<file path="src/rtl/cpu_mdu_arbiter.sv">
// Two-requester round-robin front end for the shared multiply/divide unit: one
// operation in flight, result held in a shared buffer until its owner takes it.
module cpu_mdu_arbiter #(
    parameter int unsigned XLEN = 32
) (
    input  logic            clk,
    input  logic            reset,
    input  logic            req0_valid,
    output logic            req0_ready,
    input  logic [XLEN-1:0] req0_a,
    input  logic [XLEN-1:0] req0_b,
    input  logic [2:0]      req0_op,
    input  logic            req1_valid,
    output logic            req1_ready,
    input  logic [XLEN-1:0] req1_a,
    input  logic [XLEN-1:0] req1_b,
    input  logic [2:0]      req1_op,
    input  logic            flush0,
    input  logic            flush1,
    output logic            rsp0_valid,
    input  logic            rsp0_ready,
    output logic            rsp1_valid,
    input  logic            rsp1_ready,
    output logic [XLEN-1:0] rsp_result,
    output logic [XLEN-1:0] mdu_operand_a,
    output logic [XLEN-1:0] mdu_operand_b,
    output logic [2:0]      mdu_control,
    output logic            mdu_start,
    input  logic [XLEN-1:0] mdu_result,
    input  logic            mdu_ready,
    output logic            busy,
    output logic [1:0]      state_dbg
);

    localparam logic [1:0] S_IDLE  = 2'd0;
    localparam logic [1:0] S_ISSUE = 2'd1;
    localparam logic [1:0] S_WAIT  = 2'd2;
    localparam logic [1:0] S_RESP  = 2'd3;

    logic [1:0]      state_q, state_d;
    logic            rr_q, rr_d;
    logic            owner_q, owner_d;
    logic            discard_q, discard_d;
    logic [XLEN-1:0] opa_q, opa_d;
    logic [XLEN-1:0] opb_q, opb_d;
    logic [2:0]      ctl_q, ctl_d;
    logic [XLEN-1:0] res_q, res_d;

    logic elig0, elig1, grant1, accept;
    logic owner_flush, owner_rsp_ready;

    // Handshakes: a transfer happens on a rising edge where valid and ready are
    // both high; ready never waits on anything registered by the requester.
    always_comb begin
        elig0      = req0_valid && !flush0;
        elig1      = req1_valid && !flush1;
        grant1     = elig1 && (!elig0 || rr_q);
        req0_ready = (state_q == S_IDLE) && elig0 && !grant1;
        req1_ready = (state_q == S_IDLE) && grant1;
        accept     = req0_ready || req1_ready;
        owner_flush     = owner_q ? flush1 : flush0;
        owner_rsp_ready = owner_q ? rsp1_ready : rsp0_ready;
    end

    always_comb begin
        state_d   = state_q;
        rr_d      = rr_q;
        owner_d   = owner_q;
        discard_d = discard_q;
        opa_d     = opa_q;
        opb_d     = opb_q;
        ctl_d     = ctl_q;
        res_d     = res_q;
        case (state_q)
            S_IDLE: begin
                if (accept) begin
                    opa_d     = grant1 ? req1_a  : req0_a;
                    opb_d     = grant1 ? req1_b  : req0_b;
                    ctl_d     = grant1 ? req1_op : req0_op;
                    owner_d   = grant1;
                    discard_d = 1'b0;
                    rr_d      = !grant1;
                    state_d   = S_ISSUE;
                end
            end
            S_ISSUE: begin
                if (owner_flush) discard_d = 1'b1;
                state_d = S_WAIT;
            end
            S_WAIT: begin
                // A killed operation still runs to completion; only its result is dropped.
                if (owner_flush) discard_d = 1'b1;
                if (mdu_ready) begin
                    res_d   = mdu_result;
                    state_d = (discard_q || owner_flush) ? S_IDLE : S_RESP;
                end
            end
            S_RESP: begin
                if (owner_rsp_ready || owner_flush) state_d = S_IDLE;
            end
            default: state_d = S_IDLE;
        endcase
    end

    always_ff @(posedge clk or posedge reset) begin
        if (reset) begin
            state_q   <= S_IDLE;
            rr_q      <= 1'b0;
            owner_q   <= 1'b0;
            discard_q <= 1'b0;
            opa_q     <= '0;
            opb_q     <= '0;
            ctl_q     <= '0;
            res_q     <= '0;
        end else begin
            state_q   <= state_d;
            rr_q      <= rr_d;
            owner_q   <= owner_d;
            discard_q <= discard_d;
            opa_q     <= opa_d;
            opb_q     <= opb_d;
            ctl_q     <= ctl_d;
            res_q     <= res_d;
        end
    end

    // A flush in the response cycle hides the result from its owner immediately.
    assign rsp0_valid    = (state_q == S_RESP) && !owner_q && !flush0;
    assign rsp1_valid    = (state_q == S_RESP) &&  owner_q && !flush1;
    assign rsp_result    = res_q;
    assign mdu_operand_a = opa_q;
    assign mdu_operand_b = opb_q;
    assign mdu_control   = ctl_q;
    assign mdu_start     = (state_q == S_ISSUE);
    assign busy          = (state_q != S_IDLE);
    assign state_dbg     = state_q;

endmodule

</file>
<file path="config.mk">
export PLATFORM = ihp-sg13g2
export DESIGN_NAME = cpu_mdu_arbiter
export DESIGN_NICKNAME = d
export VERILOG_FILES = /design/src/rtl/cpu_mdu_arbiter.sv
export SDC_FILE = /design/constraint.sdc
export NUM_CORES = 1
export LEC_CHECK = 0
export ABC_CLOCK_PERIOD_IN_PS = 5400
export BUFFER_PORTS_ARGS = -buffer_cell sg13g2_buf_2
export CORE_ASPECT_RATIO = 1.1
export CORE_UTILIZATION = 45
export CTS_BUF_LIST = sg13g2_buf_16
export DETAILED_ROUTE_END_ITERATION = 8
export PLACE_DENSITY = 0.8
export SYNTH_ARGS = -nofsm -noshare
export SYNTH_HDL_FRONTEND = slang
export SYNTH_SLANG_ARGS = --single-unit
</file>
<file path="constraint.sdc">
create_clock -name clk -period 5.4 [get_ports clk]
set_input_delay 0.54 -clock clk [delete_from_list [all_inputs] [get_ports clk]]
set_output_delay 0.54 -clock clk [all_outputs]
set_load 0.03 [all_outputs]
</file>
; ---- Word-level counts from Yosys, hierarchy flattened
; Index checks and enable logic that the tools add are counted.
[totals]
reg_bits = 104
input_bits = 175
word_cells = 55
[op_classes]
n_eq_ne = 7
n_mux = 13
n_reduce_logical = 27
[ops]
columns = op, count
row1 = 32-bit two-way mux, 2
row2 = 1-bit logical AND, 10
row3 = 2-bit two-way mux, 4
row4 = 2-bit one-hot mux with 4 select lines, 1
row5 = 2-bit != test (second input constant), 3
row6 = 3-bit AND reduction, 2
row7 = 1-bit logical NOT, 5
row8 = 2-bit == test (second input constant), 2
row9 = 1-bit logical OR, 4
row10 = 1-bit two-way mux, 4
row11 = 2-bit AND reduction, 2
row12 = 2-bit nonzero test, 2
row13 = 3-bit two-way mux, 1
row14 = 2-bit by 1-bit == test with 1-bit output (second input constant), 1
row15 = 2-bit logical NOT, 1
row16 = 2-bit by 1-bit != test with 1-bit output (second input constant), 1
row17 = 1-bit one-hot mux with 2 select lines, 1
row18 = 2-bit OR reduction, 1

; ---- Logic depth before layout (Yosys ltp)
; Gate-level depths: netlist of the first run.
[depth]
word_depth = 10
mapped_depth = 7

; ---- Worst setup path before layout of the first run
; OpenSTA, ideal clock, no wires.
[synth_timing]
path_type = input-to-output
startpoint = in req0_valid
endpoint = out req0_ready
path_slack_ps = 3837
required_ps = 4860
arrival_time_ps = 1023
cell_stages = 4
cell_sequence = nor2b_2 > and3_1 > buf_8 > buf_4
[synth_between]
elab_chain_cells = 6
[synth_rtl]
columns = item, line
row1 = start: declaration, 8  ; input logic req0_valid,
row2 = 1-bit logical AND (*), 55  ; elig0 = req0_valid && !flush0;
row3 = 1-bit logical NOT, 57  ; grant1 = elig1 && (!elig0 || rr_q);
row4 = 1-bit logical OR, 57
row5 = 1-bit logical AND, 57
row6 = 1-bit logical NOT, 58  ; req0_ready = (state_q == S_IDLE) && elig0 && !grant1;
row7 = 1-bit logical AND (*), 58
row8 = end: declaration, 9  ; output logic req0_ready,
; Every way passes the cells marked *; elsewhere a longest branch is shown, timed or not.

; ---- Final worst setup path of the first run
[layout_timing]
startpoint = in req0_valid
endpoint = reg opa_q[28] (netlist: mdu_operand_a[28])
[layout_between]
elab_chain_cells = 8
[layout_rtl]
columns = item, line
row1 = 1-bit logical AND (*), 55
row2 = 1-bit logical NOT, 57
row3 = 1-bit logical OR, 57
row4 = 1-bit logical AND, 57
row5 = 1-bit logical NOT, 58
row6 = 1-bit logical AND, 58
row7 = 1-bit logical OR, 60  ; accept = req0_ready || req1_ready;
row8 = 2-bit AND reduction (no source line), --
row9 = end signal: assignment, 120  ; opa_q <= opa_d;
row10 = end: declaration, 44  ; logic [XLEN-1:0] opa_q, opa_d;
; Marked as above.
; A chain may end at the register's enable or synchronous reset.

==> results.yml, run 1 <==
cells_and_area:
  areaGrowthSynthToFinish_pct: 40.42
  postLayoutCellArea_um2: 11630
  final.fill_count: 858
  n_antenna_cell: 0
  layout-drive-gt1-share_pct: 40.43
  final_nets: 921
detailed_routing:
  detailedRoute.firstPassIterationCount: 4
  antenna_left: 0
  wl_final_um: 21890
  drt-initial-drc-count: 222
  drt-vias-per-instance: 5.715
  vias_after_detailed_routing: 4298
  wl_per_cell_um: 29.11
  remaining_drc_errors: 0
hold_path:
  worst_hold_path_type: "reg -> reg"
die:
  floorplan.die.height_um: 177.3
  initial_core_util_pct: 46.04
  well_tap_count: 0
  design.core.area_um2: 17990
  chipWidth_um: 164.4
  rows: 37
  top_level_ports: 282
  die_outline_area_um2: 29140
critical_path:
  slowest_stage: "sg13g2_o21ai_1"
  required_ns: 5.47
  timing.critical_path.from_type: "input pin"
  crit-reg2reg-launch: "state_dbg[0]$_DFFE_PP0P_"
  critical_path.endpoint_type: "flip-flop"
  cp_top_family: "buffers and inverters"
  worstSetupStartpoint: "req0_valid"
  worst-path-stages: 10
  critical_path.reg2reg.endpoint: "mdu_operand_a[28]$_DFFE_PP0P_"
  critical_path.endpoint: "mdu_operand_a[28]$_DFFE_PP0P_"
  path_max_fanout: 8
  crit_path_frequent_cell: "sg13g2_buf_1"
  worst-r2r-cell-count: 9
  critical_path.n_buffers_inverters: 6
  worst-r2r-setup-slack_ns: 3.55
  critical_path.max_stage_delay_ns: 0.36
  criticalPathCategory: "in -> reg"
  arrival_ns: 2.25
  timing.critical_path.cells: "buf_2 > nor2b_2 > o21ai_1 > buf_1 > buf_1 > buf_1 > buf_1 > buf_1 > a21oi_1 > a22oi_1"
timing:
  max_slew_vio_count: 0
  postLayoutSetupSlackWorst_ns: 3.221
  timing.setup.tns_ns: 0
  setup_violations: 0
  timing.final.hold_violations: 0
  fin_skew_ns: 0.01657
  worst_slew_pin_slew_ns: 0.4328
  drv_fanout: 1
  finalWorstPathRequiredPeriod_ns: 2.179
  timing.fmax_mhz: 459.0
  period_share_pct: 40.34
  slew-limit-headroom_pct: 82.74
  rsz0062_at_grt: "no"
power_and_ir_drop:
  seq_power_share_pct: 48.6
  power.combinational.fraction_pct: 31.8
  total_switching_power_w: 0.001020
  pwr-share-clk_pct: 19.6
  cell_internal_pwr_w: 0.002427
  cellLeakagePower_nw: 498.5
  power_density_nw_per_um2: 296.4
  netSwitchingFraction_pct: 29.58
  ir_worst_vdd_uv: 3582
clock_network:
  cts_repair_resize_count: 0
  clock_insertion_delay_at_the_later_pin_of_the_skew_report_ns: 0.22
  ctsHoldBuffers: 0
  clock-root-buffer: "sg13g2_buf_16"
  cts_max_path_buffers: 2
  clkSinkCount: 104
  cts_htree_levels: 4
  number_of_buffers_inserted_during_clock_tree_synthesis: 17
  cts_tree: "done"
  clkSlewWorstSetupHoldPaths_ns: 0.03
  post-cts-setup-buffers: 0
logic_synthesis:
  syn_inst: 422
  part_of_the_yosys_area_used_for_sequential_elements_pct: 61.53
  synth.distinct_cells: 27
  syn_area_um2: 8283
  synth.top_cell.area_share_pct: 61.53
  syn_area_cell_um2: 19.63
  yosysWarningCount: 1
  postSynthRegisterBits: 104
  main_area_contributors_after_synthesis: "sg13g2_dfrbpq_1, sg13g2_a22oi_1, sg13g2_mux2_1"
  synthFlopType: "sg13g2_dfrbpq_1"
  post-synth-top-area-cell: "sg13g2_dfrbpq_1"
  synth_fp_nets: 597
place:
  dpl_cell_area_um2: 10820
  numPortBuffers: 281
  post-dp-hpwl_um: 18660
  pre_cts_ws_ns: 2.996
  place.gp.congestion: 0.6088
grt:
  grt_pass1_wl_um: 32020
  gr-usage-all-layers_pct: 9.942
  grt_pass1_vias: 4505
  pin_count_of_the_biggest_net_entering_global_routing: 17
  antenna_found_initial: 0
  remaining_global_route_overflow: 0
outcome:
  violated_checks: "max-fanout violations"
  status: "finished with violations"
run:
  max_cap_viols: 0
area by class of cell:
| class | instances | area [um2] | area share, % |
|---|---|---|---|
| inverter | 72 | 391.9 | 3.370 |
| clock buffer | 17 | 771.1 | 6.630 |
| multi-input combinational | 218 | 2402 | 20.66 |
| sequential | 104 | 5095 | 43.81 |
| clock inverter | 8 | 43.55 | 0.3744 |
| timing repair buffer | 333 | 2927 | 25.16 |
Yosys cell counts, drive strengths merged, types with 2 or more instances:
master and instances:
dfrbpq 104, inv 72, a22oi 67, o21ai 50, mux2 33, buf 28, nand2 24, a21oi 21
a21o 4, nand2b 4, nor2b 4, nor2 3, nand3b 2
worst reg2reg max path: cells and delay by family (launching register included):
family / cells / stage delay, ns
buf+inv: 5 / 1.01
flops: 1 / 0.23
compound gates: 3 / 0.36
simple gates: 1 / 0.10
registers in the layout, indices dropped and copies added, names as in the netlist:
signal and cells:
discard_q 1, mdu_control 3, mdu_operand_a 32, mdu_operand_b 32, owner_q 1, rr_q 1, rsp_result 32, state_dbg 2
logic make-up (layout without fill, tap and decap cells):
kind of cell	Yosys count	after routing	synth area share, %
muxes	33	33	7.231
AOI/OAI and AO/OA	142	142	17.24
and+or+nand+nor	43	43	4.514
DFF	104	104	61.53
buffers and inverters	100	430	9.488
placed cells by master, fill, tap and decap left out, drive strengths merged:
| cell type | Yosys | routed |
|---|---|---|
| buf | 28 | 350 |
| dfrbpq | 104 | 104 |
| inv | 72 | 80 |
| a22oi | 67 | 67 |
| o21ai | 50 | 50 |
| mux2 | 33 | 33 |
| nand2 | 24 | 24 |
| a21oi | 21 | 21 |
| nand2b | 4 | 4 |
| a21o | 4 | 4 |
| nor2b | 4 | 4 |
| nor2 | 3 | 3 |
| nand3b | 2 | 2 |
| and3 | 1 | 1 |
| nor3 | 1 | 1 |
| or2 | 1 | 1 |
| and2 | 1 | 1 |
| or3 | 1 | 1 |
| nand3 | 1 | 1 |
power by group through the flow:
| stage | sequential [W] | combinational, W | clock (W) |
|---|---|---|---|
| finish | 0.00168 | 0.00110 | 0.000675 |
| global route | 0.00170 | 0.00117 | 0.000714 |
| CTS | 0.00168 | 0.00110 | 0.000684 |
| detailed placement | 0.00169 | 0.00110 | 0 |
| global placement | 0.00168 | 0.00108 | 0 |
| floorplan | 0.00199 | 0.000374 | 0 |
per-stage QoR:
stage / std cells / hold slack [ns] / util (%) / total power, W
detailed placement: 727 / 0.2927 / 60.11 / 0.002784
global route: 752 / 0.3161 / 64.64 / 0.003592
CTS: 752 / 0.3021 / 64.64 / 0.003466
finish: 752 / 0.2983 / 64.64 / 0.003447
global placement: 727 / 0.2855 / 60.11 / 0.002753
floorplan: 422 / 0.3017 / - / 0.002362
layer usage:
layer	part of all wire, %	routed length (um)	GRT usage, %	up-vias
Metal1	-	-	-	2190
Metal2	52	11400	24.73	1979
Metal3	44	9714	15.61	129
Metal4	3.6	778	0.3415	0
Metal5	0	0	0	-
worst min-delay path by stage:
stage | startpoint | to | slack (ns) | cells past startpoint
final | mdu_operand_a[21]$_DFFE_PP0P_ | mdu_operand_a[21]$_DFFE_PP0P_ | 0.30 | 2
after global routing | mdu_operand_a[20]$_DFFE_PP0P_ | mdu_operand_a[20]$_DFFE_PP0P_ | 0.32 | 2
after CTS | mdu_operand_a[16]$_DFFE_PP0P_ | mdu_operand_a[16]$_DFFE_PP0P_ | 0.30 | 2
after detailed placement | mdu_operand_a[16]$_DFFE_PP0P_ | mdu_operand_a[16]$_DFFE_PP0P_ | 0.29 | 2
after global placement | mdu_operand_a[14]$_DFFE_PP0P_ | mdu_operand_a[14]$_DFFE_PP0P_ | 0.29 | 2
after floorplan | rr_q$_DFFE_PP0P_ | rr_q$_DFFE_PP0P_ | 0.30 | 1
Power figures use the tool's default switching activity.
==> run 2, diff against run 1 <==
--- a/config.mk
+++ b/config.mk
@@ -5,7 +5,7 @@
 export SDC_FILE = /design/constraint.sdc
 export NUM_CORES = 1
 export LEC_CHECK = 0
-export ABC_CLOCK_PERIOD_IN_PS = 5400
+export ABC_CLOCK_PERIOD_IN_PS = 2100
 export BUFFER_PORTS_ARGS = -buffer_cell sg13g2_buf_2
 export CORE_ASPECT_RATIO = 1.1
 export CORE_UTILIZATION = 45
==> constraint.sdc (replaced) <==
create_clock -name clk -period 2.1 [get_ports clk]
set_input_delay 0.21 -clock clk [delete_from_list [all_inputs] [get_ports clk]]
set_output_delay 0.21 -clock clk [all_outputs]
set_load 0.03 [all_outputs]
==> results.yml, run 2 (synthesized netlist as in run 1, its figures left out) <==
outcome:
  status: "finished with violations"
  violated_checks: "max-fanout violations"
clock_network:
  clock-root-buffer: "sg13g2_buf_16"
  clkSlewWorstSetupHoldPaths_ns: 0.03
  cts_htree_levels: 4
  number_of_buffers_inserted_during_clock_tree_synthesis: 17
  ctsHoldBuffers: 0
  clock_insertion_delay_at_the_later_pin_of_the_skew_report_ns: 0.21
  cts_tree: "done"
  cts_repair_resize_count: 0
  cts_max_path_buffers: 2
  post-cts-setup-buffers: 0
  clkSinkCount: 104
timing:
  finalWorstPathRequiredPeriod_ns: 1.395
  rsz0062_at_grt: "no"
  timing.setup.tns_ns: 0
  max_slew_vio_count: 0
  period_share_pct: 66.41
  setup_violations: 0
  fin_skew_ns: 0.005171
  drv_fanout: 1
  slew-limit-headroom_pct: 86.61
  holdWs_ns: 0.1685
  timing.final.hold_violations: 0
  worst_slew_pin_slew_ns: 0.3357
  timing.fmax_mhz: 717.1
critical_path:
  arrival_ns: 1.47
  crit-reg2reg-launch: "state_dbg[0]$_DFFE_PP0P_"
  critical_path.endpoint_type: "flip-flop"
  worst-r2r-cell-count: 7
  worst-r2r-setup-slack_ns: 0.71
  critical_path.reg2reg.endpoint: "mdu_operand_b[12]$_DFFE_PP0P_"
  path_max_fanout: 8
  timing.critical_path.from_type: "flip-flop"
  criticalPathCategory: "reg -> reg"
  required_ns: 2.18
die:
  well_tap_count: 0
  chipWidth_um: 164.4
  die_outline_area_um2: 29140
  design.core.area_um2: 17990
  floorplan.die.height_um: 177.3
  top_level_ports: 282
  rows: 37
  initial_core_util_pct: 46.04
place:
  place.gp.congestion: 0.5945
  post-dp-hpwl_um: 18950
  dpl_cell_area_um2: 10870
  numPortBuffers: 281
grt:
  pin_count_of_the_biggest_net_entering_global_routing: 17
  grt_pass1_wl_um: 32520
  gr-usage-all-layers_pct: 9.932
  remaining_global_route_overflow: 0
  antenna_found_initial: 0
  grt_pass1_vias: 4605
run:
  max_cap_viols: 0
detailed_routing:
  drt-initial-drc-count: 232
  detailedRoute.firstPassIterationCount: 4
  wl_per_cell_um: 29.34
  remaining_drc_errors: 0
  antenna_left: 0
  vias_after_detailed_routing: 4324
  drt-vias-per-instance: 5.697
  wl_final_um: 22270
cells_and_area:
  layout_commonest_cell: "sg13g2_buf_2"
  final_nets: 928
  finalCoreUtilization_pct: 64.97
  layout-drive-gt1-share_pct: 40.58
  final_cell_mix: "sg13g2_buf_2, sg13g2_dfrbpq_1, sg13g2_inv_1"
  n_antenna_cell: 0
  postLayoutCellArea_um2: 11690
  areaGrowthSynthToFinish_pct: 41.12
hold_path:
  worst_hold_path_type: "in -> reg"
  worst_hold_startpoint: "req0_a[21]"
  hold_path_end: "mdu_operand_a[21]$_DFFE_PP0P_"
  timing.hold.worst_path_depth: 3
power_and_ir_drop:
  cellLeakagePower_nw: 493.2
  power_density_nw_per_um2: 761.2
  power_w: 0.008898
  ir_worst_vdd_uv: 13350
[run 2: changes by cell type in the layout (fill, tap and decap cells not counted)]
cell          change
sg13g2_inv_2      +1
sg13g2_buf_1      +4
sg13g2_inv_1      -1
sg13g2_buf_2      +3
[run 2: cell type report]
| cell class | instances | area, um2 |
|---|---|---|
| Sequential cell | 104 | 5095 |
| Fill cell | 871 | 6303 |
| Clock inverter | 8 | 43.55 |
| Inverter | 72 | 393.7 |
| Multi-Input combinational cell | 218 | 2402 |
| Clock buffer | 17 | 771.1 |
| Timing Repair Buffer | 340 | 2983 |
[run 2: routing by layer]
layer	track usage (%)	wire, um
Metal2	24.96	11940
Metal5	0	6
Metal4	0.3260	713
Metal3	15.40	9608
[run 2: metrics by stage]
| step | setup WS, ns | cells |
|---|---|---|
| 2_1_floorplan | 0.7722 | 422 |
| 3_3_place_gp | 0.6822 | 734 |
| 3_5_place_dp | 0.6398 | 734 |
| 4_1_cts | 0.7067 | 759 |
| 5_1_grt | 0.5947 | 759 |
| 6_report | 0.7055 | 759 |
[run 2: how the worst max path moves through the flow]
stage          slack (ns)  cells past startpoint                startpoint                       endpoint
2_1_floorplan        0.77                      1                     reset          discard_q$_DFFE_PP0P_
3_3_place_gp         0.68                      7                req0_valid  mdu_operand_b[21]$_DFFE_PP0P_
3_5_place_dp         0.64                      7                req0_valid  mdu_operand_b[16]$_DFFE_PP0P_
4_1_cts              0.71                      7  state_dbg[0]$_DFFE_PP0P_  mdu_operand_b[12]$_DFFE_PP0P_
5_1_grt              0.59                      7  state_dbg[1]$_DFFE_PP0P_  mdu_operand_b[12]$_DFFE_PP0P_
6_report             0.71                      7  state_dbg[0]$_DFFE_PP0P_  mdu_operand_b[12]$_DFFE_PP0P_
[run 2: worst max-delay path, cell delays in order (launching register included)]
cell and delay [ns]:
sg13g2_dfrbpq_1 0.21, sg13g2_nor2_2 0.16, sg13g2_and3_1 0.24, sg13g2_buf_2 0.15, sg13g2_buf_1 0.14, sg13g2_buf_1 0.19
sg13g2_a22oi_1 0.12, sg13g2_o21ai_1 0.05
[run 2: report_power, final]
group	switching, W	internal (W)
combinational	0.00175	0.00110
sequential	0.000348	0.00398
clock	0.000546	0.00118
==> run 3, diff against run 2 <==
==> config.mk (replaced) <==
export PLATFORM = ihp-sg13g2
export DESIGN_NAME = cpu_mdu_arbiter
export DESIGN_NICKNAME = d
export VERILOG_FILES = /design/src/rtl/cpu_mdu_arbiter.sv
export SDC_FILE = /design/constraint.sdc
export NUM_CORES = 1
export LEC_CHECK = 0
export ABC_CLOCK_PERIOD_IN_PS = 1240
export BUFFER_PORTS_ARGS = -buffer_cell sg13g2_buf_2
export CORE_ASPECT_RATIO = 1.1
export CORE_UTILIZATION = 41
export CTS_BUF_LIST = sg13g2_buf_16
export DETAILED_ROUTE_END_ITERATION = 8
export PLACE_DENSITY = 0.76
export SYNTH_ARGS = -nofsm -noshare
export SYNTH_HDL_FRONTEND = slang
export SYNTH_SLANG_ARGS = --single-unit
==> constraint.sdc (replaced) <==
create_clock -name clk -period 1.24 [get_ports clk]
set_input_delay 0.124 -clock clk [delete_from_list [all_inputs] [get_ports clk]]
set_output_delay 0.124 -clock clk [all_outputs]
set_load 0.03 [all_outputs]
==> results.yml, run 3 (synthesized netlist as in run 1, its figures left out) <==
outcome:
  status: "finished with violations"
  violated_checks: "max-fanout violations"
clock_network:
  cts_htree_levels: 4
  cts_repair_resize_count: 0
  ctsHoldBuffers: 0
  post-cts-setup-buffers: 0
  clkSinkCount: 104
  clock_insertion_delay_at_the_later_pin_of_the_skew_report_ns: 0.21
  cts_tree: "done"
  clkSlewWorstSetupHoldPaths_ns: 0.03
  number_of_buffers_inserted_during_clock_tree_synthesis: 17
  clock-root-buffer: "sg13g2_buf_16"
  cts_max_path_buffers: 2
cells_and_area:
  n_antenna_cell: 0
  layout_commonest_cell: "sg13g2_buf_2"
  final.fill_count: 1013
  multiInputGateArea_um2: 2402
  postLayoutCellArea_um2: 11890
  finalCoreUtilization_pct: 59.80
  areaGrowthSynthToFinish_pct: 43.55
  final_cell_mix: "sg13g2_buf_2, sg13g2_dfrbpq_1, sg13g2_inv_1"
  sequential_cell_area_um2: 5095
  layout-drive-gt1-share_pct: 42.15
  final_nets: 940
timing:
  rsz0062_at_grt: "no"
  setup_violations: 0
  slew-limit-headroom_pct: 90.62
  finalWorstPathRequiredPeriod_ns: 1.097
  period_share_pct: 88.48
  worst_slew_pin_slew_ns: 0.2353
  timing.final.hold_violations: 0
  timing.setup.tns_ns: 0
  fin_skew_ns: 0.004682
  drv_fanout: 1
  holdWs_ns: 0.08478
  max_slew_vio_count: 0
  timing.fmax_mhz: 911.5
die:
  top_level_ports: 282
  design.core.area_um2: 19880
  chipWidth_um: 170.5
  well_tap_count: 0
  die_outline_area_um2: 31390
  initial_core_util_pct: 41.66
  floorplan.die.height_um: 184.1
  rows: 39
grt:
  antenna_found_initial: 0
  gr-usage-all-layers_pct: 9.205
  remaining_global_route_overflow: 0
  grt_pass1_vias: 4501
  pin_count_of_the_biggest_net_entering_global_routing: 17
  grt_pass1_wl_um: 32540
detailed_routing:
  detailedRoute.firstPassIterationCount: 4
  wl_per_cell_um: 28.98
  drt-metal2-wl_um: 12020
  wl_final_um: 22350
  metal4_wirelength_um: 569
  remaining_drc_errors: 0
  antenna_left: 0
  drt-initial-drc-count: 216
  vias_after_detailed_routing: 4305
  topRoutingLayerUsed: "Metal4"
  drt-vias-per-instance: 5.584
  metal3WireLength_um: 9750
critical_path:
  slowest_stage: "sg13g2_dfrbpq_1"
  required_ns: 1.12
  critical_path.endpoint_type: "output port"
  critical_path.n_buffers_inverters: 2
  timing.critical_path.from_type: "flip-flop"
  arrival_ns: 0.97
  path_max_fanout: 5
  criticalPathCategory: "reg -> out"
  cp_top_family: "simple AND/OR/NAND/NOR gates"
  timing.critical_path.cells: "nor2_2 > and3_1 > buf_1 > buf_2"
  critical_path.max_stage_delay_ns: 0.21
hold_path:
  worst_hold_path_type: "in -> reg"
power_and_ir_drop:
  power_density_nw_per_um2: 1277
  ir_worst_vdd_uv: 12370
  cellLeakagePower_nw: 600.4
place:
  place.gp.congestion: 0.6229
  numPortBuffers: 281
  dpl_cell_area_um2: 11080
  post-dp-hpwl_um: 19190
run:
  max_cap_viols: 0
==> run 3: cell count changes in the layout (fill, tap and decap cells not counted), sizes merged <==
cell  delta
buf     +12
==> run 3: report_power, final <==
group          switching (W)  internal (W)  total (W)
clock network       0.000934       0.00200    0.00293
logic                0.00298       0.00197    0.00495
registers           0.000568       0.00673    0.00730
==> run 3: per-stage QoR <==
| step | setup WS, ns | total power, W | cells |
|---|---|---|---|
| after floorplan | 0.2084 | 0.01026 | 422 |
| after global placement | 0.1745 | 0.01215 | 744 |
| after detailed placement | 0.08971 | 0.01231 | 746 |
| after CTS | 0.1064 | 0.01527 | 771 |
| after global routing | 0.04878 | 0.01578 | 771 |
| final | 0.1429 | 0.01518 | 771 |
==> run 3: layout make-up <==
type | instances | area share (%)
Sequential cell | 104 | 42.85
Timing Repair Buffer | 352 | 26.75
Multi-Input combinational cell | 218 | 20.20
Clock buffer | 17 | 6.486
Inverter | 72 | 3.342
Clock inverter | 8 | 0.3662
==> run 3: worst reg2reg max path, stage delays in order, from the launching register on <==
cell	delay, ns
sg13g2_dfrbpq_1	0.21
sg13g2_nor2_2	0.13
sg13g2_o21ai_1	0.12
sg13g2_buf_8	0.12
sg13g2_buf_4	0.09
sg13g2_buf_1	0.12
sg13g2_a22oi_1	0.11
sg13g2_o21ai_1	0.07
==> run 3: worst paths after layout <==
check                                         startpoint                            end  slack, ns  depth (start not counted)
max in group asynchronous                          reset  mdu_operand_b[26]$_DFFE_PP0P_       0.60                          5
hold reg to reg            mdu_operand_a[26]$_DFFE_PP0P_  mdu_operand_a[26]$_DFFE_PP0P_       0.30                          2
setup reg to reg                state_dbg[0]$_DFFE_PP0P_  mdu_operand_b[28]$_DFFE_PP0P_       0.14                          7
setup / recovery                state_dbg[0]$_DFFE_PP0P_                     req0_ready       0.14                          4
min in group asynchronous                          reset      rsp_result[3]$_DFFE_PP0P_       0.15                          2
hold / removal                                req0_a[25]  mdu_operand_a[25]$_DFFE_PP0P_       0.08                          3
==> run 3: metal layers <==
metal | vias to the layer above | track usage (%)
Metal1 | 2227 | -
Metal2 | 1984 | 23.26
Metal3 | 94 | 14.31
Metal4 | 0 | 0.1728
Metal5 | - | 0
